### config.mk
export PLATFORM = asap7
export DESIGN_NAME = adder_arbiter
export DESIGN_NICKNAME = d
export VERILOG_FILES = /design/src/rtl/adder_arbiter_pkg.sv /design/src/rtl/adder_arbiter_rr_arbiter.sv /design/src/rtl/adder_arbiter.sv
export SDC_FILE = /design/constraint.sdc
export NUM_CORES = 1
export LEC_CHECK = 0
export BUFFER_PORTS_ARGS = -buffer_cell BUFx2_ASAP7_75t_R
export CAP_MARGIN = 5
export CORE_MARGIN = 2
export CORE_UTILIZATION = 52
export CORNER = TC
export DETAILED_ROUTE_END_ITERATION = 10
export PLACE_DENSITY = 0.83
export SKIP_LAST_GASP = 1
export SLEW_MARGIN = 10
export SYNTH_ARGS = -nofsm -noshare
export SYNTH_HDL_FRONTEND = slang
export SYNTH_SLANG_ARGS = --single-unit
### constraint.sdc
# times in ps, capacitances in fF
create_clock -name clk -period 510 [get_ports clk]
set_clock_uncertainty 10 [all_clocks]
set_input_delay 102 -clock clk [delete_from_list [all_inputs] [get_ports clk]]
set_output_delay 102 -clock clk [all_outputs]
set_load 1 [all_outputs]
### src/rtl/adder_arbiter_pkg.sv
// adder_arbiter_pkg: shared types and helpers for the shared-adder arbiter.
//   state_e : FSM states of the shared datapath (idle, calculate, respond)
//   idw()   : requester-index width, at least one bit
package adder_arbiter_pkg;

  typedef enum logic [1:0] {
    ST_IDLE = 2'd0,
    ST_CALC = 2'd1,
    ST_RESP = 2'd2
  } state_e;

  // Index width for n requesters; a single requester still needs one bit.
  function automatic int unsigned idw(input int unsigned n);
    return (n > 1) ? $clog2(n) : 1;
  endfunction

endpackage

### src/rtl/adder_arbiter_rr_arbiter.sv
// rr_arbiter: combinational round-robin picker.
//   req    in  [NREQ]  request vector
//   ptr    in  [IDW]   highest-priority lane this cycle
//   gnt    out [NREQ]  one-hot grant (zero when no request)
//   gnt_id out [IDW]   index of the granted lane
//   any    out         at least one request present
module rr_arbiter
  import adder_arbiter_pkg::*;
#(
  parameter int unsigned NREQ = 4,
  localparam int unsigned IDW = idw(NREQ)
) (
  input  logic [NREQ-1:0] req,
  input  logic [IDW-1:0]  ptr,
  output logic [NREQ-1:0] gnt,
  output logic [IDW-1:0]  gnt_id,
  output logic            any
);

  logic [IDW:0]   scan;
  logic [IDW-1:0] idx;

  // Walk lanes ptr, ptr+1, ... wrapping mod NREQ; first hit wins.
  always_comb begin
    gnt    = '0;
    gnt_id = '0;
    any    = 1'b0;
    scan   = '0;
    idx    = '0;
    for (int k = 0; k < int'(NREQ); k++) begin
      scan = {1'b0, ptr} + (IDW+1)'(k);
      if (scan >= (IDW+1)'(NREQ)) scan = scan - (IDW+1)'(NREQ);
      idx = IDW'(scan);
      if (!any && req[idx]) begin
        gnt[idx] = 1'b1;
        gnt_id   = idx;
        any      = 1'b1;
      end
    end
  end

endmodule

### src/rtl/adder_arbiter.sv
// adder_arbiter: one registered adder (x + y + cin, W+1 bits) shared by NREQ
// requesters through a round-robin arbiter; results leave on one response channel.
//   clk, rst            clock, synchronous active-high reset
//   req_valid/req_ready per-lane operand handshake (ready is one-hot or zero)
//   req_x/req_y/req_cin lane operands, lane i at [i*W +: W] / bit i
//   rsp_valid/rsp_ready result handshake
//   rsp_id/rsp_sum/rsp_zero  granted lane, zero-extended sum, sum==0 flag
//   op_cnt              saturating response-handshake count, only when
//                       ADDER_ARBITER_STATS_EN is defined
module adder_arbiter
  import adder_arbiter_pkg::*;
#(
  parameter int unsigned NREQ = 4,
  parameter int unsigned W    = 8,
  localparam int unsigned IDW = idw(NREQ)
) (
  input  logic            clk,
  input  logic            rst,
  input  logic [NREQ-1:0] req_valid,
  output logic [NREQ-1:0] req_ready,
  input  logic [NREQ*W-1:0] req_x,
  input  logic [NREQ*W-1:0] req_y,
  input  logic [NREQ-1:0] req_cin,
  output logic            rsp_valid,
  input  logic            rsp_ready,
  output logic [IDW-1:0]  rsp_id,
  output logic [W:0]      rsp_sum,
  output logic            rsp_zero
`ifdef ADDER_ARBITER_STATS_EN
  ,
  output logic [15:0]     op_cnt
`endif
);

  state_e         state, next_state;
  logic [IDW-1:0] rr_ptr;
  logic [NREQ-1:0] gnt;
  logic [IDW-1:0] gnt_id;
  logic           any;
  logic [W-1:0]   op_x, op_y, sel_x, sel_y;
  logic           op_cin, sel_cin;
  logic [IDW-1:0] op_id;
  logic [W:0]     sum_c;

  rr_arbiter #(.NREQ(NREQ)) u_arb (
    .req    (req_valid),
    .ptr    (rr_ptr),
    .gnt    (gnt),
    .gnt_id (gnt_id),
    .any    (any)
  );

  // Grant is only offered while idle and out of reset.
  assign req_ready = gnt & {NREQ{(state == ST_IDLE) && !rst}};

  // Operand mux driven by the one-hot grant.
  always_comb begin
    sel_x   = '0;
    sel_y   = '0;
    sel_cin = 1'b0;
    for (int i = 0; i < int'(NREQ); i++) begin
      if (gnt[i]) begin
        sel_x   = req_x[i*W +: W];
        sel_y   = req_y[i*W +: W];
        sel_cin = req_cin[i];
      end
    end
  end

  assign sum_c = {1'b0, op_x} + {1'b0, op_y} + (W+1)'(op_cin);

  // Next-state logic.
  always_comb begin
    next_state = state;
    case (state)
      ST_IDLE: if (any) next_state = ST_CALC;
      ST_CALC: next_state = ST_RESP;
      ST_RESP: if (rsp_ready) next_state = ST_IDLE;
      default: next_state = ST_IDLE;
    endcase
  end

  // State register.
  always_ff @(posedge clk) begin
    if (rst) state <= ST_IDLE;
    else     state <= next_state;
  end

  // Operand capture and round-robin pointer update on grant.
  always_ff @(posedge clk) begin
    if (rst) begin
      rr_ptr <= '0;
      op_x   <= '0;
      op_y   <= '0;
      op_cin <= 1'b0;
      op_id  <= '0;
    end else if (state == ST_IDLE && any) begin
      op_x   <= sel_x;
      op_y   <= sel_y;
      op_cin <= sel_cin;
      op_id  <= gnt_id;
      rr_ptr <= (gnt_id == IDW'(NREQ-1)) ? '0 : gnt_id + IDW'(1);
    end
  end

  // Result registers; payload holds its last value after the handshake.
  always_ff @(posedge clk) begin
    if (rst) begin
      rsp_valid <= 1'b0;
      rsp_id    <= '0;
      rsp_sum   <= '0;
      rsp_zero  <= 1'b0;
    end else if (state == ST_CALC) begin
      rsp_valid <= 1'b1;
      rsp_id    <= op_id;
      rsp_sum   <= sum_c;
      rsp_zero  <= (sum_c == '0);
    end else if (state == ST_RESP && rsp_ready) begin
      rsp_valid <= 1'b0;
    end
  end

`ifdef ADDER_ARBITER_STATS_EN
  // Saturating count of response handshakes.
  always_ff @(posedge clk) begin
    if (rst) op_cnt <= '0;
    else if (rsp_valid && rsp_ready && op_cnt != 16'hFFFF) op_cnt <= op_cnt + 16'd1;
  end
`endif

endmodule

### asap7_excerpts/config.mk
# Some lines of asap7/config.mk
# A value set with ?= is a default, which the design's own settings replace.
export DONT_USE_CELLS          = *x1p*_ASAP7* *xp*_ASAP7*
export DONT_USE_CELLS          += SDF* ICG*
export PLACE_DENSITY ?= 0.60
export MIN_ROUTING_LAYER       ?= M2
export MIN_CLK_ROUTING_LAYER   ?= M4
export MAX_ROUTING_LAYER       ?= M7
### asap7_excerpts/tech.lef
# Some lines of asap7/lef/asap7_tech_1x_201209.lef
LAYER M1
  TYPE ROUTING ;
  DIRECTION VERTICAL ;
  PITCH 0.036 ;
  WIDTH 0.018 ;
END M1
LAYER M2
  TYPE ROUTING ;
  DIRECTION HORIZONTAL ;
  WIDTH 0.018 ;
  PITCH 0.045 0.036 ;
END M2
LAYER M3
  TYPE ROUTING ;
  DIRECTION VERTICAL ;
  PITCH 0.036 ;
  WIDTH 0.018 ;
END M3
LAYER M4
  TYPE ROUTING ;
  DIRECTION HORIZONTAL ;
  PITCH 0.048 ;
  WIDTH 0.024 ;
END M4
LAYER M5
  TYPE ROUTING ;
  DIRECTION VERTICAL ;
  PITCH 0.048 ;
  WIDTH 0.024 ;
END M5
LAYER M6
  TYPE ROUTING ;
  DIRECTION HORIZONTAL ;
  PITCH 0.064 ;
  WIDTH 0.032 ;
END M6
LAYER M7
  TYPE ROUTING ;
  DIRECTION VERTICAL ;
  PITCH 0.064 ;
  WIDTH 0.032 ;
  TYPE ROUTING ;
  DIRECTION VERTICAL ;
END M7
# Some lines of asap7/lef/asap7sc7p5t_28_R_1x_220121a.lef
SITE asap7sc7p5t
  CLASS CORE ;
  SIZE 0.054 BY 0.270 ;
END asap7sc7p5t
### asap7_excerpts/setRC.tcl
# Some lines of asap7/setRC.tcl
# kohm/um and fF/um, for estimates until the routed wires are extracted.
set_layer_rc -layer M2 -resistance 4.62311E-02 -capacitance 1.84542E-01
set_layer_rc -layer M3 -resistance 3.63251E-02 -capacitance 1.53955E-01
set_layer_rc -layer M4 -resistance 2.03083E-02 -capacitance 1.89434E-01
set_layer_rc -layer M5 -resistance 1.93005E-02 -capacitance 1.71593E-01
set_layer_rc -layer M6 -resistance 1.18619E-02 -capacitance 1.76146E-01
set_layer_rc -layer M7 -resistance 1.25311E-02 -capacitance 1.47030E-01
set_wire_rc -signal -resistance 3.23151E-02 -capacitance 1.73323E-01
set_wire_rc -clock -resistance 5.13971E-02 -capacitance 1.44549E-01
### asap7_excerpts/cells.lib
/* Parts of the Liberty data used for synthesis and timing (excerpt, values as in the source).
   Cells: for some kinds of gate, the type with the most instances after synthesis of the first run.
   It also covers part of the worst setup path after synthesis of the first run. Delay tables are
   given for some arcs of that path, cut to the rows and columns near its slews and loads. Where
   several tables fit an arc's edges, the slowest sets its delay; tables that set no delay on this
   path are left out. Further tables are examples, with their first few index points only. All files
   have the units and conditions of the first. Other cells, attributes and tables are omitted. */
/* asap7/lib/NLDM/asap7sc7p5t_AO_RVT_TT_nldm_211120.lib.gz */
library (asap7sc7p5t_AO_RVT_TT_nldm_211120) {
  delay_model : table_lookup;
  capacitive_load_unit (1,ff);
  leakage_power_unit : "1pW";
  time_unit : "1ps";
  voltage_unit : "1V";
  nom_temperature : 25;
  nom_voltage : 0.7;
  operating_conditions (PVT_0P7V_25C) {
    process : 1;
    temperature : 25;
    voltage : 0.7;
  }
  cell (AO221x1_ASAP7_75t_R) {
    area : 0.1458;
    leakage_power () {
      value : 116.07;
    }
    pin (Y) {
      direction : output;
      function : "(A1 * A2) + (B1 * B2) + (C)";
    }
    pin (A1) {
      direction : input;
      capacitance : 0.47191;
    }
    pin (A2) {
      direction : input;
      capacitance : 0.437606;
    }
    pin (B1) {
      direction : input;
      capacitance : 0.517836;
    }
    pin (B2) {
      direction : input;
      capacitance : 0.484954;
    }
    pin (C) {
      direction : input;
      capacitance : 0.481658;
    }
  }
}
/* asap7/lib/NLDM/asap7sc7p5t_INVBUF_RVT_TT_nldm_220122.lib.gz */
library (asap7sc7p5t_INVBUF_RVT_TT_nldm_211120) {
  lu_table_template (delay_template_7x7_x1) {
    variable_1 : input_net_transition;
    variable_2 : total_output_net_capacitance;
  }
  cell (INVx1_ASAP7_75t_R) {
    area : 0.04374;
    leakage_power () {
      value : 51.1588;
    }
    pin (Y) {
      direction : output;
      function : "!A";
      timing () {
        related_pin : "A";
        timing_sense : negative_unate;
        timing_type : combinational;
        cell_rise (delay_template_7x7_x1) {
          index_1 ("10, 20, 40");
          index_2 ("0.72, 1.44, 2.88");
          values ( \
            "8.69936, 11.6159, 17.3129", \
            "11.5932, 15.2686, 21.1646", \
            "15.6899, 20.6986, 28.2361" \
          );
        }
      }
    }
    pin (A) {
      direction : input;
      capacitance : 0.619928;
    }
  }
}
/* asap7/lib/NLDM/asap7sc7p5t_OA_RVT_TT_nldm_211120.lib.gz */
library (asap7sc7p5t_OA_RVT_TT_nldm_211120) {
  lu_table_template (delay_template_7x7_x1) {
    variable_1 : input_net_transition;
    variable_2 : total_output_net_capacitance;
  }
  cell (OA21x2_ASAP7_75t_R) {
    area : 0.10206;
    pin (Y) {
      direction : output;
      function : "(A1 * B) + (A2 * B)";
      timing () {
        related_pin : "A2";
        timing_sense : positive_unate;
        timing_type : combinational;
        cell_rise (delay_template_7x7_x1) {
          index_1 ("5, 10, 20, 40");
          index_2 ("1.44, 2.88");
          values ( \
            "20.4887, 24.1613", \
            "21.9589, 25.6327", \
            "25.0815, 28.7889", \
            "30.4579, 34.2161" \
          );
        }
      }
    }
    pin (A1) {
      direction : input;
      capacitance : 0.554684;
    }
    pin (A2) {
      direction : input;
      capacitance : 0.584891;
    }
    pin (B) {
      direction : input;
      capacitance : 0.572654;
    }
  }
}
/* asap7/lib/NLDM/asap7sc7p5t_SEQ_RVT_TT_nldm_220123.lib */
library (asap7sc7p5t_SEQ_RVT_TT_nldm_220123) {
  lu_table_template (delay_template_7x7) {
    variable_1 : input_net_transition;
    variable_2 : total_output_net_capacitance;
  }
  power_lut_template (passive_power_template_7x1) {
    variable_1 : input_transition_time;
  }
  cell (DFFHQNx1_ASAP7_75t_R) {
    area : 0.2916;
    leakage_power () {
      value : 229.737;
    }
    pin (QN) {
      direction : output;
      function : "IQN";
      timing () {
        related_pin : "CLK";
        timing_sense : non_unate;
        timing_type : rising_edge;
        cell_fall (delay_template_7x7) {
          index_1 ("5, 10");
          index_2 ("1.44, 2.88, 5.76");
          values ( \
            "50.6291, 58.9449, 71.3712", \
            "52.3665, 60.6831, 73.1098" \
          );
        }
      }
    }
    pin (CLK) {
      direction : input;
      capacitance : 0.474736;
      internal_power () {
        when : "(!D * !QN)";
        fall_power (passive_power_template_7x1) {
          index_1 ("5, 10");
          values ( \
            "0.573837, 0.570405" \
          );
        }
      }
    }
    pin (D) {
      direction : input;
      capacitance : 0.558822;
    }
    ff (IQN,IQNN) {
      clocked_on : "CLK";
      next_state : "!D";
    }
  }
}
/* asap7/lib/NLDM/asap7sc7p5t_SIMPLE_RVT_TT_nldm_211120.lib.gz */
library (asap7sc7p5t_SIMPLE_RVT_TT_nldm_211120) {
  lu_table_template (delay_template_7x7_x1) {
    variable_1 : input_net_transition;
    variable_2 : total_output_net_capacitance;
  }
  cell (AND5x1_ASAP7_75t_R) {
    area : 0.11664;
    pin (Y) {
      direction : output;
      function : "(A * B * C * D * E)";
      timing () {
        related_pin : "C";
        timing_sense : positive_unate;
        timing_type : combinational;
        cell_rise (delay_template_7x7_x1) {
          index_1 ("5, 10");
          index_2 ("5.76, 11.52");
          values ( \
            "59.0264, 82.5559", \
            "60.15, 83.6899" \
          );
        }
      }
    }
    pin (A) {
      direction : input;
      capacitance : 0.515454;
    }
    pin (B) {
      direction : input;
      capacitance : 0.467662;
    }
    pin (C) {
      direction : input;
      capacitance : 0.466734;
    }
    pin (D) {
      direction : input;
      capacitance : 0.468173;
    }
    pin (E) {
      direction : input;
      capacitance : 0.505024;
    }
  }
  cell (FAx1_ASAP7_75t_R) {
    area : 0.20412;
    pin (CON) {
      direction : output;
      function : "(!A * !B) + (!A * !CI) + (!B * !CI)";
    }
    pin (SN) {
      direction : output;
      function : "(A * B * !CI) + (A * !B * CI) + (!A * B * CI) + (!A * !B * !CI)";
      timing () {
        related_pin : "CI";
        timing_sense : positive_unate;
        timing_type : combinational;
        when : "(!A * B)";
        cell_fall (delay_template_7x7_x1) {
          index_1 ("10, 20");
          index_2 ("0.72, 1.44");
          values ( \
            "38.0219, 51.8179", \
            "40.9192, 54.6979" \
          );
        }
      }
    }
    pin (A) {
      direction : input;
      capacitance : 1.82696;
    }
    pin (B) {
      direction : input;
      capacitance : 1.99671;
    }
    pin (CI) {
      direction : input;
      capacitance : 1.49446;
    }
  }
  cell (MAJx2_ASAP7_75t_R) {
    area : 0.13122;
    pin (Y) {
      direction : output;
      function : "(A * B) + (A * C) + (B * C)";
      timing () {
        related_pin : "C";
        timing_sense : positive_unate;
        timing_type : combinational;
        when : "(!A * B)";
        cell_fall (delay_template_7x7_x1) {
          index_1 ("10, 20, 40, 80");
          index_2 ("1.44, 2.88");
          values ( \
            "28.7274, 32.2831", \
            "31.6061, 35.1627", \
            "36.8218, 40.3671", \
            "44.6411, 48.3506" \
          );
        }
      }
    }
    pin (A) {
      direction : input;
      capacitance : 0.597618;
    }
    pin (B) {
      direction : input;
      capacitance : 1.12771;
    }
    pin (C) {
      direction : input;
      capacitance : 0.95901;
    }
  }
  cell (OR3x1_ASAP7_75t_R) {
    area : 0.08748;
    pin (Y) {
      direction : output;
      function : "(A) + (B) + (C)";
      timing () {
        related_pin : "A";
        timing_sense : positive_unate;
        timing_type : combinational;
        cell_fall (delay_template_7x7_x1) {
          index_1 ("40, 80, 160");
          index_2 ("0.72, 1.44, 2.88");
          values ( \
            "35.1281, 38.7962, 44.7739", \
            "43.2963, 47.0516, 53.1983", \
            "55.0486, 59.0514, 65.3853" \
          );
        }
      }
    }
    pin (A) {
      direction : input;
      capacitance : 0.591509;
    }
    pin (B) {
      direction : input;
      capacitance : 0.553062;
    }
    pin (C) {
      direction : input;
      capacitance : 0.553348;
    }
  }
}
# After elaboration in Yosys (flattened, before gate mapping)
# Cells that the tools add are included.
# word_totals
reg_bits	36
wordCells	109
# op_classes
add_sub_neg	10
magnitude_cmp	12
n_eq_ne	5
muxes	50
n_bitwise	4
reduce_logical	18
# op_table
op	n
8-bit two-way mux	8
2-bit two-way mux	11
1-bit two-way mux	18
4-bit two-way mux	4
2-bit by 3-bit < comparator with 1-bit output, second input constant	4
4-bit OR	3
1-bit logical AND	10
8-bit by 8-bit adder with 9-bit output	1
9-bit by 1-bit adder with 9-bit output	1
3-bit >= comparator, second input constant	3
9-bit zero test	1
1-bit binary-select mux with 2-bit select	4
1-bit demux with 2-bit select	4
2-bit by 1-bit >= comparator with 1-bit output, second input constant	4
2-bit by 1-bit subtractor with 2-bit output, second input constant	4
2-bit by 2-bit adder with 3-bit output, second input constant	2
2-bit case mux with 3 select lines	1
4-bit bitwise AND	1
2-bit equality test, second input constant	2
1-bit zero test	4
2-bit != test, second input constant	2
2-bit by 1-bit adder with 3-bit output, second input constant	1
2-bit by 3-bit >= comparator with 1-bit output, second input constant	1
2-bit by 1-bit adder with 2-bit output, second input constant	1
4 further kinds	4

# Depth between registers and ports, before layout
# Gate-level depths: netlist of the first run.
# depth
depth_word	18
mapped_depth	10
mapped_depth_nobuf	10

# Cells and area by module
# Synthesis of the first run repeated with hierarchy kept, for this count alone.
# unflattened
cells_unflattened	289
area_unflattened_um2	36.683
# modules_own_cells
module	instances	cells_per_inst	area_per_inst_um2
adder_arbiter	1	260	33.447
rr_arbiter	1	29	3.237

# Worst setup path after synthesis of the first run
# Ideal clock, no wire load.
# synth_timing
path_kind	reg-to-reg
startpoint	reg op_x[0]
endpoint	reg rsp_zero
arrival_time_ps	344.5
t_required_ps	482.4
path_slack_ps	137.8
path_stages_with_launch	11
n_path_buf	0
period_less_slack_ps	372.2
path_cell_list	DFFHQNx1 -> INVx1 -> FAx1 -> MAJx2 -> MAJx2 -> FAx1 -> OR3x1 -> OR4x1 -> INVx1 -> AND5x1 -> OA21x2
# synth_between
elab_chain_len	3
# synth_rtl
element	line_no	rtl
start, declared	adder_arbiter.sv:40	logic [W-1:0] op_x, op_y, sel_x, sel_y;
start signal, assigned	adder_arbiter.sv:98	op_x <= sel_x;
8-bit by 8-bit adder with 9-bit output	adder_arbiter.sv:70	assign sum_c = {1'b0, op_x} + {1'b0, op_y} + (W+1)'(op_cin);
9-bit by 1-bit adder with 9-bit output	adder_arbiter.sv:70	
net sum_c[3]	adder_arbiter.sv:43	logic [W:0] sum_c;
9-bit zero test	adder_arbiter.sv:117	rsp_zero <= (sum_c == '0);
end signal, assigned	adder_arbiter.sv:117	
end, declared	adder_arbiter.sv:28	output logic rsp_zero
# The timed path passes the listed nets, and every way through them passes these cells.
# A chain may end at the register's enable or synchronous reset.

# Worst setup path after layout of the first run
# layout_timing
startpoint	reg rr_ptr[1]
endpoint	out req_ready[2]
# layout_between
elab_chain_len	15
elab_cells_between_ends	60
cone_classes	add/sub: 7; order compare: 12; mux: 27; bitwise: 4; reduce/logical: 10
# layout_rtl
element	line_no	rtl
start, declared	adder_arbiter.sv:36	logic [IDW-1:0] rr_ptr;
start signal, assigned	adder_arbiter.sv:102	rr_ptr <= (gnt_id == IDW'(NREQ-1)) ? '0 : gnt_id + IDW'(1);
parallel branches: the longest is 13 deep, another holds 2-bit by 1-bit adder with 3-bit output	n/a	
4-bit two-way mux *	adder_arbiter_rr_arbiter.sv:34	if (!any && req[idx]) begin
4-bit bitwise AND *	adder_arbiter.sv:54	assign req_ready = gnt & {NREQ{(state == ST_IDLE) && !rst}};
end, declared	adder_arbiter.sv:20	output logic [NREQ-1:0] req_ready,
# Every way passes the cells marked *. The select of a mux whose other input is x is not followed.

# The excerpt's cells in the synthesized netlist of the first run
# synth_cell_usage
lib_cell	n	area_um2
DFFHQNx1	36	10.498
INVx1	34	1.487
AO221x1	33	4.811
OA21x2	14	1.429
MAJx2	6	0.787
OR3x1	5	0.437
FAx1	3	0.612
AND5x1	1	0.117
types not in the excerpt (28)	128	13.589
all cells	260	33.767

# Worst setup path after synthesis of the first run, arc by arc
# Ideal clock, no wire load.
# synth_launch
path_kind	reg-to-reg
launch_clock_arrival_ps	0.0
# synth_arcs
lib_cell	pins	edge_in_out	input_transition_ps	fanout	load_fF	arc_delay_ps
DFFHQNx1	CLK->QN	rise->fall	0.0	2	1.62	49.9
INVx1	A->Y	fall->rise	26.2	1	1.82	18.7
FAx1	A->CON	rise->fall	22.5	2	1.58	24.3
MAJx2	C->Y	fall->fall	34.5	2	1.86	36.4
MAJx2	C->Y	fall->fall	14.0	1	1.49	30.0
FAx1	CI->SN	fall->fall	13.2	2	1.14	47.0
OR3x1	A->Y	fall->fall	40.0	1	0.55	34.3
OR4x1	B->Y	fall->fall	11.6	1	0.62	35.1
INVx1	A->Y	fall->rise	13.6	1	0.47	8.6
AND5x1	C->Y	rise->rise	8.8	1	0.58	38.7
OA21x2	A2->Y	rise->rise	15.6	1	0.56	21.4
# synth_capture
arrival_time_ps	344.5
t_required_ps	482.4
path_slack_ps	137.8

==> flow_summary_export.csv, run 1 <==
group,metric,value,unit
cts,cts_sinks,36,
synthesis,synth_async_sr_flop_share,0,%
drt,route.m3.wl,334,um
worst_hold_path,hold_path_class,"register to register",
synthesis,synth_cell_type_count,36,
sta,relSlewSlack,55.1,%
sta,setup-violations-final,0,
sta,min_period,408,ps
drt,ant_nets,0,
sta,final.period_utilization,80.1,%
sta,worst_pin_slew,144,ps
critical_path,r2r-start,"op_x[0]$_SDFFE_PP0P_",
sta,setup_tns,0,ps
drt,drt-m2-wl,276,um
drt,vias,2804,
power,ir_drop,1.50,mV
synthesis,synth_largest_area_cell,"DFFHQNx1",
global_route,grt-ovfl-total,0,
synthesis,ys_seq_elements,36,
critical_path,required,398,ps
power,total_power,0.000298,W
place,portBuffers,91,
critical_path,r2r-end,"rsp_zero$_SDFFE_PP0P_",
flow_run,drv_cap,0,
cts,ctsResizeCount,0,
global_route,grt_pass1_wl,1240,um
synthesis,yosysWarnings,1,
power,power_per_cell_area,7180,mW/mm2
synthesis,syn_avg_cell_area,0.130,um2
die,ioPinCount,92,
drt,wl_m4,141,um
critical_path,cp_slowest_cell,"DFFHQNx1",
finish,final_cell_mix,"97 x BUFx2, 36 x DFFHQNx1, 34 x INVx1, 33 x AO221x1, 23 x OA211x2",
die,rows,29,
drt,drc,0,
finish,nNetsFinal,421,
cts,insertion_delay,53,ps
critical_path,end_kind,"output port",
die,design.die.area,145,um2
drt,wl,800,um
finish,fin_util,66.3,%
die,fp.dieH,12.1,um
synthesis,ys_seq_area_share,31.1,%
critical_path,crit_arrival,297,ps
finish,diodes,0,
place,place_hpwl,675,um
cts,cts_setup_buffers,0,
drt,first_iter_violations,170,
drt,first_pass_iters,4,
die,start_util,54.0,%
sta,drv_slew,0,
power,pwr-share-seq,40.4,%
cts,cts.clk_slew.worst_paths,34,ps
synthesis,yosys-top-cells-area,"DFFHQNx1 31%, AO221x1 14%, OA211x2 7.9%, INVx1 4.4%, OA21x2 4.2%",
sta,rsz0062_at_grt,"false",
sta,hold_viol,0,
place,routabilityCongestion,0.559,
global_route,grt_max_degree,23,
critical_path,crit_start,"rr_ptr[1]$_SDFFE_PP0P_",
finish,syn_to_final_growth,22.8,%
synthesis,syn_inst,260,
finish,drive_above_1_share,50.3,%
power,pwr-share-clk,16.3,%
die,core_area,62.6,um2
cts,hold_buffers,0,
cts,cts_tree,"done",
critical_path,crit_type,"register to output port",
critical_path,path_cells,"INVx2 > AO21x1 > AO21x1 > AOI22x1 > AND3x1 > BUFx2",
finish,final_common_cell,"BUFx2",
power,intPower,0.000197,W
synthesis,syn_nets,338,
drt,avgRoutedWirePerCell,1.99,um
cts,cts_buffers,5,
critical_path,critPathMaxFanout,9,
global_route,grtUsageTotal,6.37,%
synthesis,synth_top_cell_area_share,31.1,%
power,leakage,32.4,nW
critical_path,crit_path_end,"req_ready[2]",
critical_path,crit_top_cell,"AO21x1",
cts,htreeDepth,2,
critical_path,start_kind,"register",
cts,cts_buffer_depth,2,
critical_path,rr_worst_depth,10,
power,p_switching,0.000101,W
synthesis,synth_flop_cell,"DFFHQNx1",
global_route,grt_pass1_vias,2560,
synthesis,synth.cell_area,33.8,um2
critical_path,r2r_slack,118,ps
power,power_frac_comb,43.3,%
power,swShare,33.7,%
cts,cts_root_buffer,"BUFx2",
drt,viasPerCell,6.98,
critical_path,cpPeakStageDelay,92,ps
die,die_width,12.1,um
outcome,status,"finished clean",
sta,max_freq,2.45,GHz
-- state kept, by name, summed over array words and instances, names as in the netlist --
name / cells
state: 2
rsp_zero: 1
op_x: 8
rr_ptr: 2
op_cin: 1
rsp_sum: 9
rsp_valid: 1
op_id: 2
op_y: 8
rsp_id: 2
-- layer usage --
layer | up-vias | GRT usage (%) | share of wire, %
M7 | - | 0 | 0
M6 | 0 | 0 | 0
M5 | 0 | 2.94 | 5.9
M1 | 1120 | - | -
M3 | 198 | 11.0 | 42
M2 | 1445 | 12.2 | 35
M4 | 41 | 5.53 | 18
-- layout make-up --
type,count,area [um2]
clock buffers,7,0.642
clock inverters,1,0.0729
fillers,325,21.1
inverters,35,1.55
multi-input cells,173,20.3
flip-flops and latches,36,10.5
well taps,58,1.69
repair buffers,92,6.72
-- power by group through the flow --
stage / registers (W) / clock network [W] / logic [W]
6_report: 0.000120 / 0.0000485 / 0.000129
5_1_grt: 0.000122 / 0.0000510 / 0.000135
4_1_cts: 0.000121 / 0.0000483 / 0.000129
3_5_place_dp: 0.000124 / 0 / 0.000129
3_3_place_gp: 0.000124 / 0 / 0.000127
2_1_floorplan: 0.000119 / 0 / 0.000115
-- through the flow --
stage / hold slack (ps) / instance area (um2) / std cells / setup slack [ps]
4_1_cts: 56.3 / 41.5 / 402 / 103
3_5_place_dp: 57.4 / 40.8 / 394 / 122
5_1_grt: 59.4 / 41.5 / 402 / 87.9
2_1_floorplan: 54.1 / 33.8 / 260 / 138
6_report: 57.2 / 41.5 / 402 / 102
3_3_place_gp: 56.7 / 40.8 / 394 / 124
-- critical path, delay by kind of cell, from the launching register on --
kind | cells | cell delay, ps
and+or+nand+nor | 1 | 34
buffers and inverters | 2 | 39
AOI/OAI and AO/OA | 3 | 77
DFF | 1 | 92
-- synthesized netlist by cell type (2+ instances only) --
cell type  count
XNOR2x2        6
OA22x2         3
MAJx2          6
OR3x1          5
AO221x1       33
NOR2x1        10
BUFx6f         3
OR4x1          6
BUFx2         10
OA211x2       23
AND3x1         8
DFFHQNx1      36
OA21x2        14
AND2x2        11
AO21x1        12
OR2x2          3
INVx1         34
NAND2x1       11
OAI21x1        2
FAx1           3
XNOR2x1        2
XOR2x2         2
BUFx3          3
AOI21x1        2
-- worst min-delay path by stage --
stage	start	end	slack [ps]	depth (start not counted)
detailed placement	rsp_sum[7]$_SDFFE_PP0P_	rsp_sum[7]$_SDFFE_PP0P_	57	2
floorplan	rsp_sum[7]$_SDFFE_PP0P_	rsp_sum[7]$_SDFFE_PP0P_	54	2
global placement	rsp_sum[7]$_SDFFE_PP0P_	rsp_sum[7]$_SDFFE_PP0P_	57	2
global route	rsp_sum[7]$_SDFFE_PP0P_	rsp_sum[7]$_SDFFE_PP0P_	59	2
CTS	rsp_sum[7]$_SDFFE_PP0P_	rsp_sum[7]$_SDFFE_PP0P_	56	2
finish	rsp_sum[7]$_SDFFE_PP0P_	rsp_sum[7]$_SDFFE_PP0P_	57	2
-- logic make-up (layout without fill, tap and decap cells) --
family	Yosys count	in the layout	share of synthesized area [%]
AOI/OAI and AO/OA	94	94	34.7
buffers and inverters	51	135	8.81
xor gates and xnor gates	10	10	4.84
and+or+nand+nor	60	60	16.5
DFF	36	36	31.1
adders and majority gates	9	9	4.15
Power figures use the tool's default switching activity.
==> inputs of run 2 (changes only) <==
==> constraint.sdc (replaced) <==
# times in ps, capacitances in fF
create_clock -name clk -period 430 [get_ports clk]
set_clock_uncertainty 10 [all_clocks]
set_input_delay 86 -clock clk [delete_from_list [all_inputs] [get_ports clk]]
set_output_delay 86 -clock clk [all_outputs]
set_load 1 [all_outputs]
==> flow_summary_export.csv, run 2 (synthesis gave the netlist of run 1 again) <==
group,metric,value,unit
critical_path,rr_worst_depth,10,
critical_path,required,334,ps
finish,fin_util,66.9,%
outcome,status,"finished clean",
sta,drv_slew,0,
die,design.die.area,145,um2
cts,cts_buffer_depth,2,
finish,final_cell_mix,"96 x BUFx2, 36 x DFFHQNx1, 34 x INVx1, 33 x AO221x1, 23 x OA211x2",
sta,final.period_utilization,91.6,%
finish,final_common_cell,"BUFx2",
worst_hold_path,worstHoldStart,"rsp_ready",
sta,min_period,394,ps
sta,max_freq,2.54,GHz
power,leakage,33.1,nW
global_route,grtUsageTotal,6.35,%
die,core_area,62.6,um2
critical_path,critPathMaxFanout,9,
critical_path,r2r-end,"rsp_zero$_SDFFE_PP0P_",
power,power_per_cell_area,8900,mW/mm2
global_route,grt_max_degree,23,
drt,first_iter_violations,98,
critical_path,crit_arrival,298,ps
cts,cts_root_buffer,"BUFx2",
drt,drc,0,
place,routabilityCongestion,0.566,
sta,setup-violations-final,0,
die,rows,29,
finish,syn_to_final_growth,23.9,%
sta,worst_pin_slew,112,ps
cts,ctsResizeCount,0,
sta,setup_tns,0,ps
place,portBuffers,91,
cts,cts_setup_buffers,0,
die,ioPinCount,92,
cts,cts.clk_slew.worst_paths,34,ps
sta,hold_viol,0,
drt,avgRoutedWirePerCell,1.96,um
place,place_hpwl,669,um
cts,cts_sinks,36,
power,ir_drop,1.79,mV
global_route,grt-ovfl-total,0,
finish,largest_reg_flops,9,
drt,vias,2787,
cts,htreeDepth,2,
critical_path,start_kind,"register",
die,fp.dieH,12.1,um
sta,timing.hold.ws,46.9,ps
cts,cts_buffers,5,
finish,top_register,"rsp_sum",
finish,fillers,337,
cts,cts_tree,"done",
worst_hold_path,hold_path_end,"state[1]$_SDFFE_PP0P_",
flow_run,drv_cap,0,
drt,wl,787,um
sta,rsz0062_at_grt,"false",
finish,diodes,0,
global_route,grt_pass1_wl,1240,um
die,die_width,12.1,um
worst_hold_path,whs_path_depth,3,
cts,hold_buffers,0,
drt,viasPerCell,6.93,
cts,insertion_delay,52,ps
finish,drive_above_1_share,50.3,%
worst_hold_path,hold_path_class,"input pin to register",
die,start_util,54.0,%
drt,ant_nets,0,
critical_path,crit_type,"register to output port",
critical_path,end_kind,"output port",
critical_path,r2r_slack,44,ps
drt,first_pass_iters,4,
finish,nNetsFinal,422,
finish,largest_registers,"rsp_sum: 9 flops, op_x: 8 flops, op_y: 8 flops",
critical_path,r2r-start,"op_x[0]$_SDFFE_PP0P_",
global_route,grt_pass1_vias,2622,
sta,relSlewSlack,65.0,%
run 2: changes by cell type in the layout (fill, tap and decap cells not counted), sizes merged:
cell and delta:
BUF +1, INV -1
run 2: through the flow:
| step | instances | area (um2) | total power (W) | setup WS, ps |
|---|---|---|---|---|
| floorplan | 260 | 33.8 | 0.000277 | 57.8 |
| global placement | 395 | 40.8 | 0.000298 | 51.3 |
| detailed placement | 395 | 40.8 | 0.000300 | 44.8 |
| CTS | 402 | 41.8 | 0.000373 | 38.0 |
| global route | 402 | 41.8 | 0.000385 | 24.3 |
| finish | 402 | 41.8 | 0.000373 | 36.3 |
run 2: how the worst max path moves through the flow:
| stage | from | to | slack [ps] | depth (start not counted) |
|---|---|---|---|---|
| after detailed placement | op_x[0]$_SDFFE_PP0P_ | rsp_zero$_SDFFE_PP0P_ | 45 | 10 |
| after floorplan | op_x[0]$_SDFFE_PP0P_ | rsp_zero$_SDFFE_PP0P_ | 58 | 10 |
| after global placement | op_x[0]$_SDFFE_PP0P_ | rsp_zero$_SDFFE_PP0P_ | 51 | 10 |
| after CTS | rr_ptr[1]$_SDFFE_PP0P_ | req_ready[3] | 38 | 6 |
| after global routing | rr_ptr[1]$_SDFFE_PP0P_ | req_ready[2] | 24 | 6 |
| final | rr_ptr[1]$_SDFFE_PP0P_ | req_ready[2] | 36 | 6 |
run 2: layout make-up:
cell class | instances | area (um2) | share of cell area, %
clock buffer | 7 | 1.01 | 2.40
tap | 58 | 1.69 | 4.04
multi-input combinational | 173 | 20.3 | 48.5
inverter | 35 | 1.55 | 3.69
timing repair buffer | 93 | 6.81 | 16.3
sequential | 36 | 10.5 | 25.1
run 2: where the power goes:
group | total, W | leakage [nW] | internal (W) | switching (W)
logic | 0.000153 | 23.6 | 0.0000863 | 0.0000662
registers | 0.000143 | 8.14 | 0.000123 | 0.0000195
clock network | 0.0000771 | 1.36 | 0.0000446 | 0.0000325
total | 0.000373 | 33.1 | 0.000254 | 0.000118
run 2: routing by layer:
metal  track usage, %  wire, um
M4               6.23       157
M7                  0         0
M3               10.6       311
M2               12.3       276
M5               2.49        41
M6                  0         0
run 2: worst max-delay path: stages, from the launching register on:
cell and delay, ps:
DFFHQNx1 93, INVx2 20, AO21x1 25, AO21x1 22, AOI22x1 29, AND3x1 34, BUFx2 20
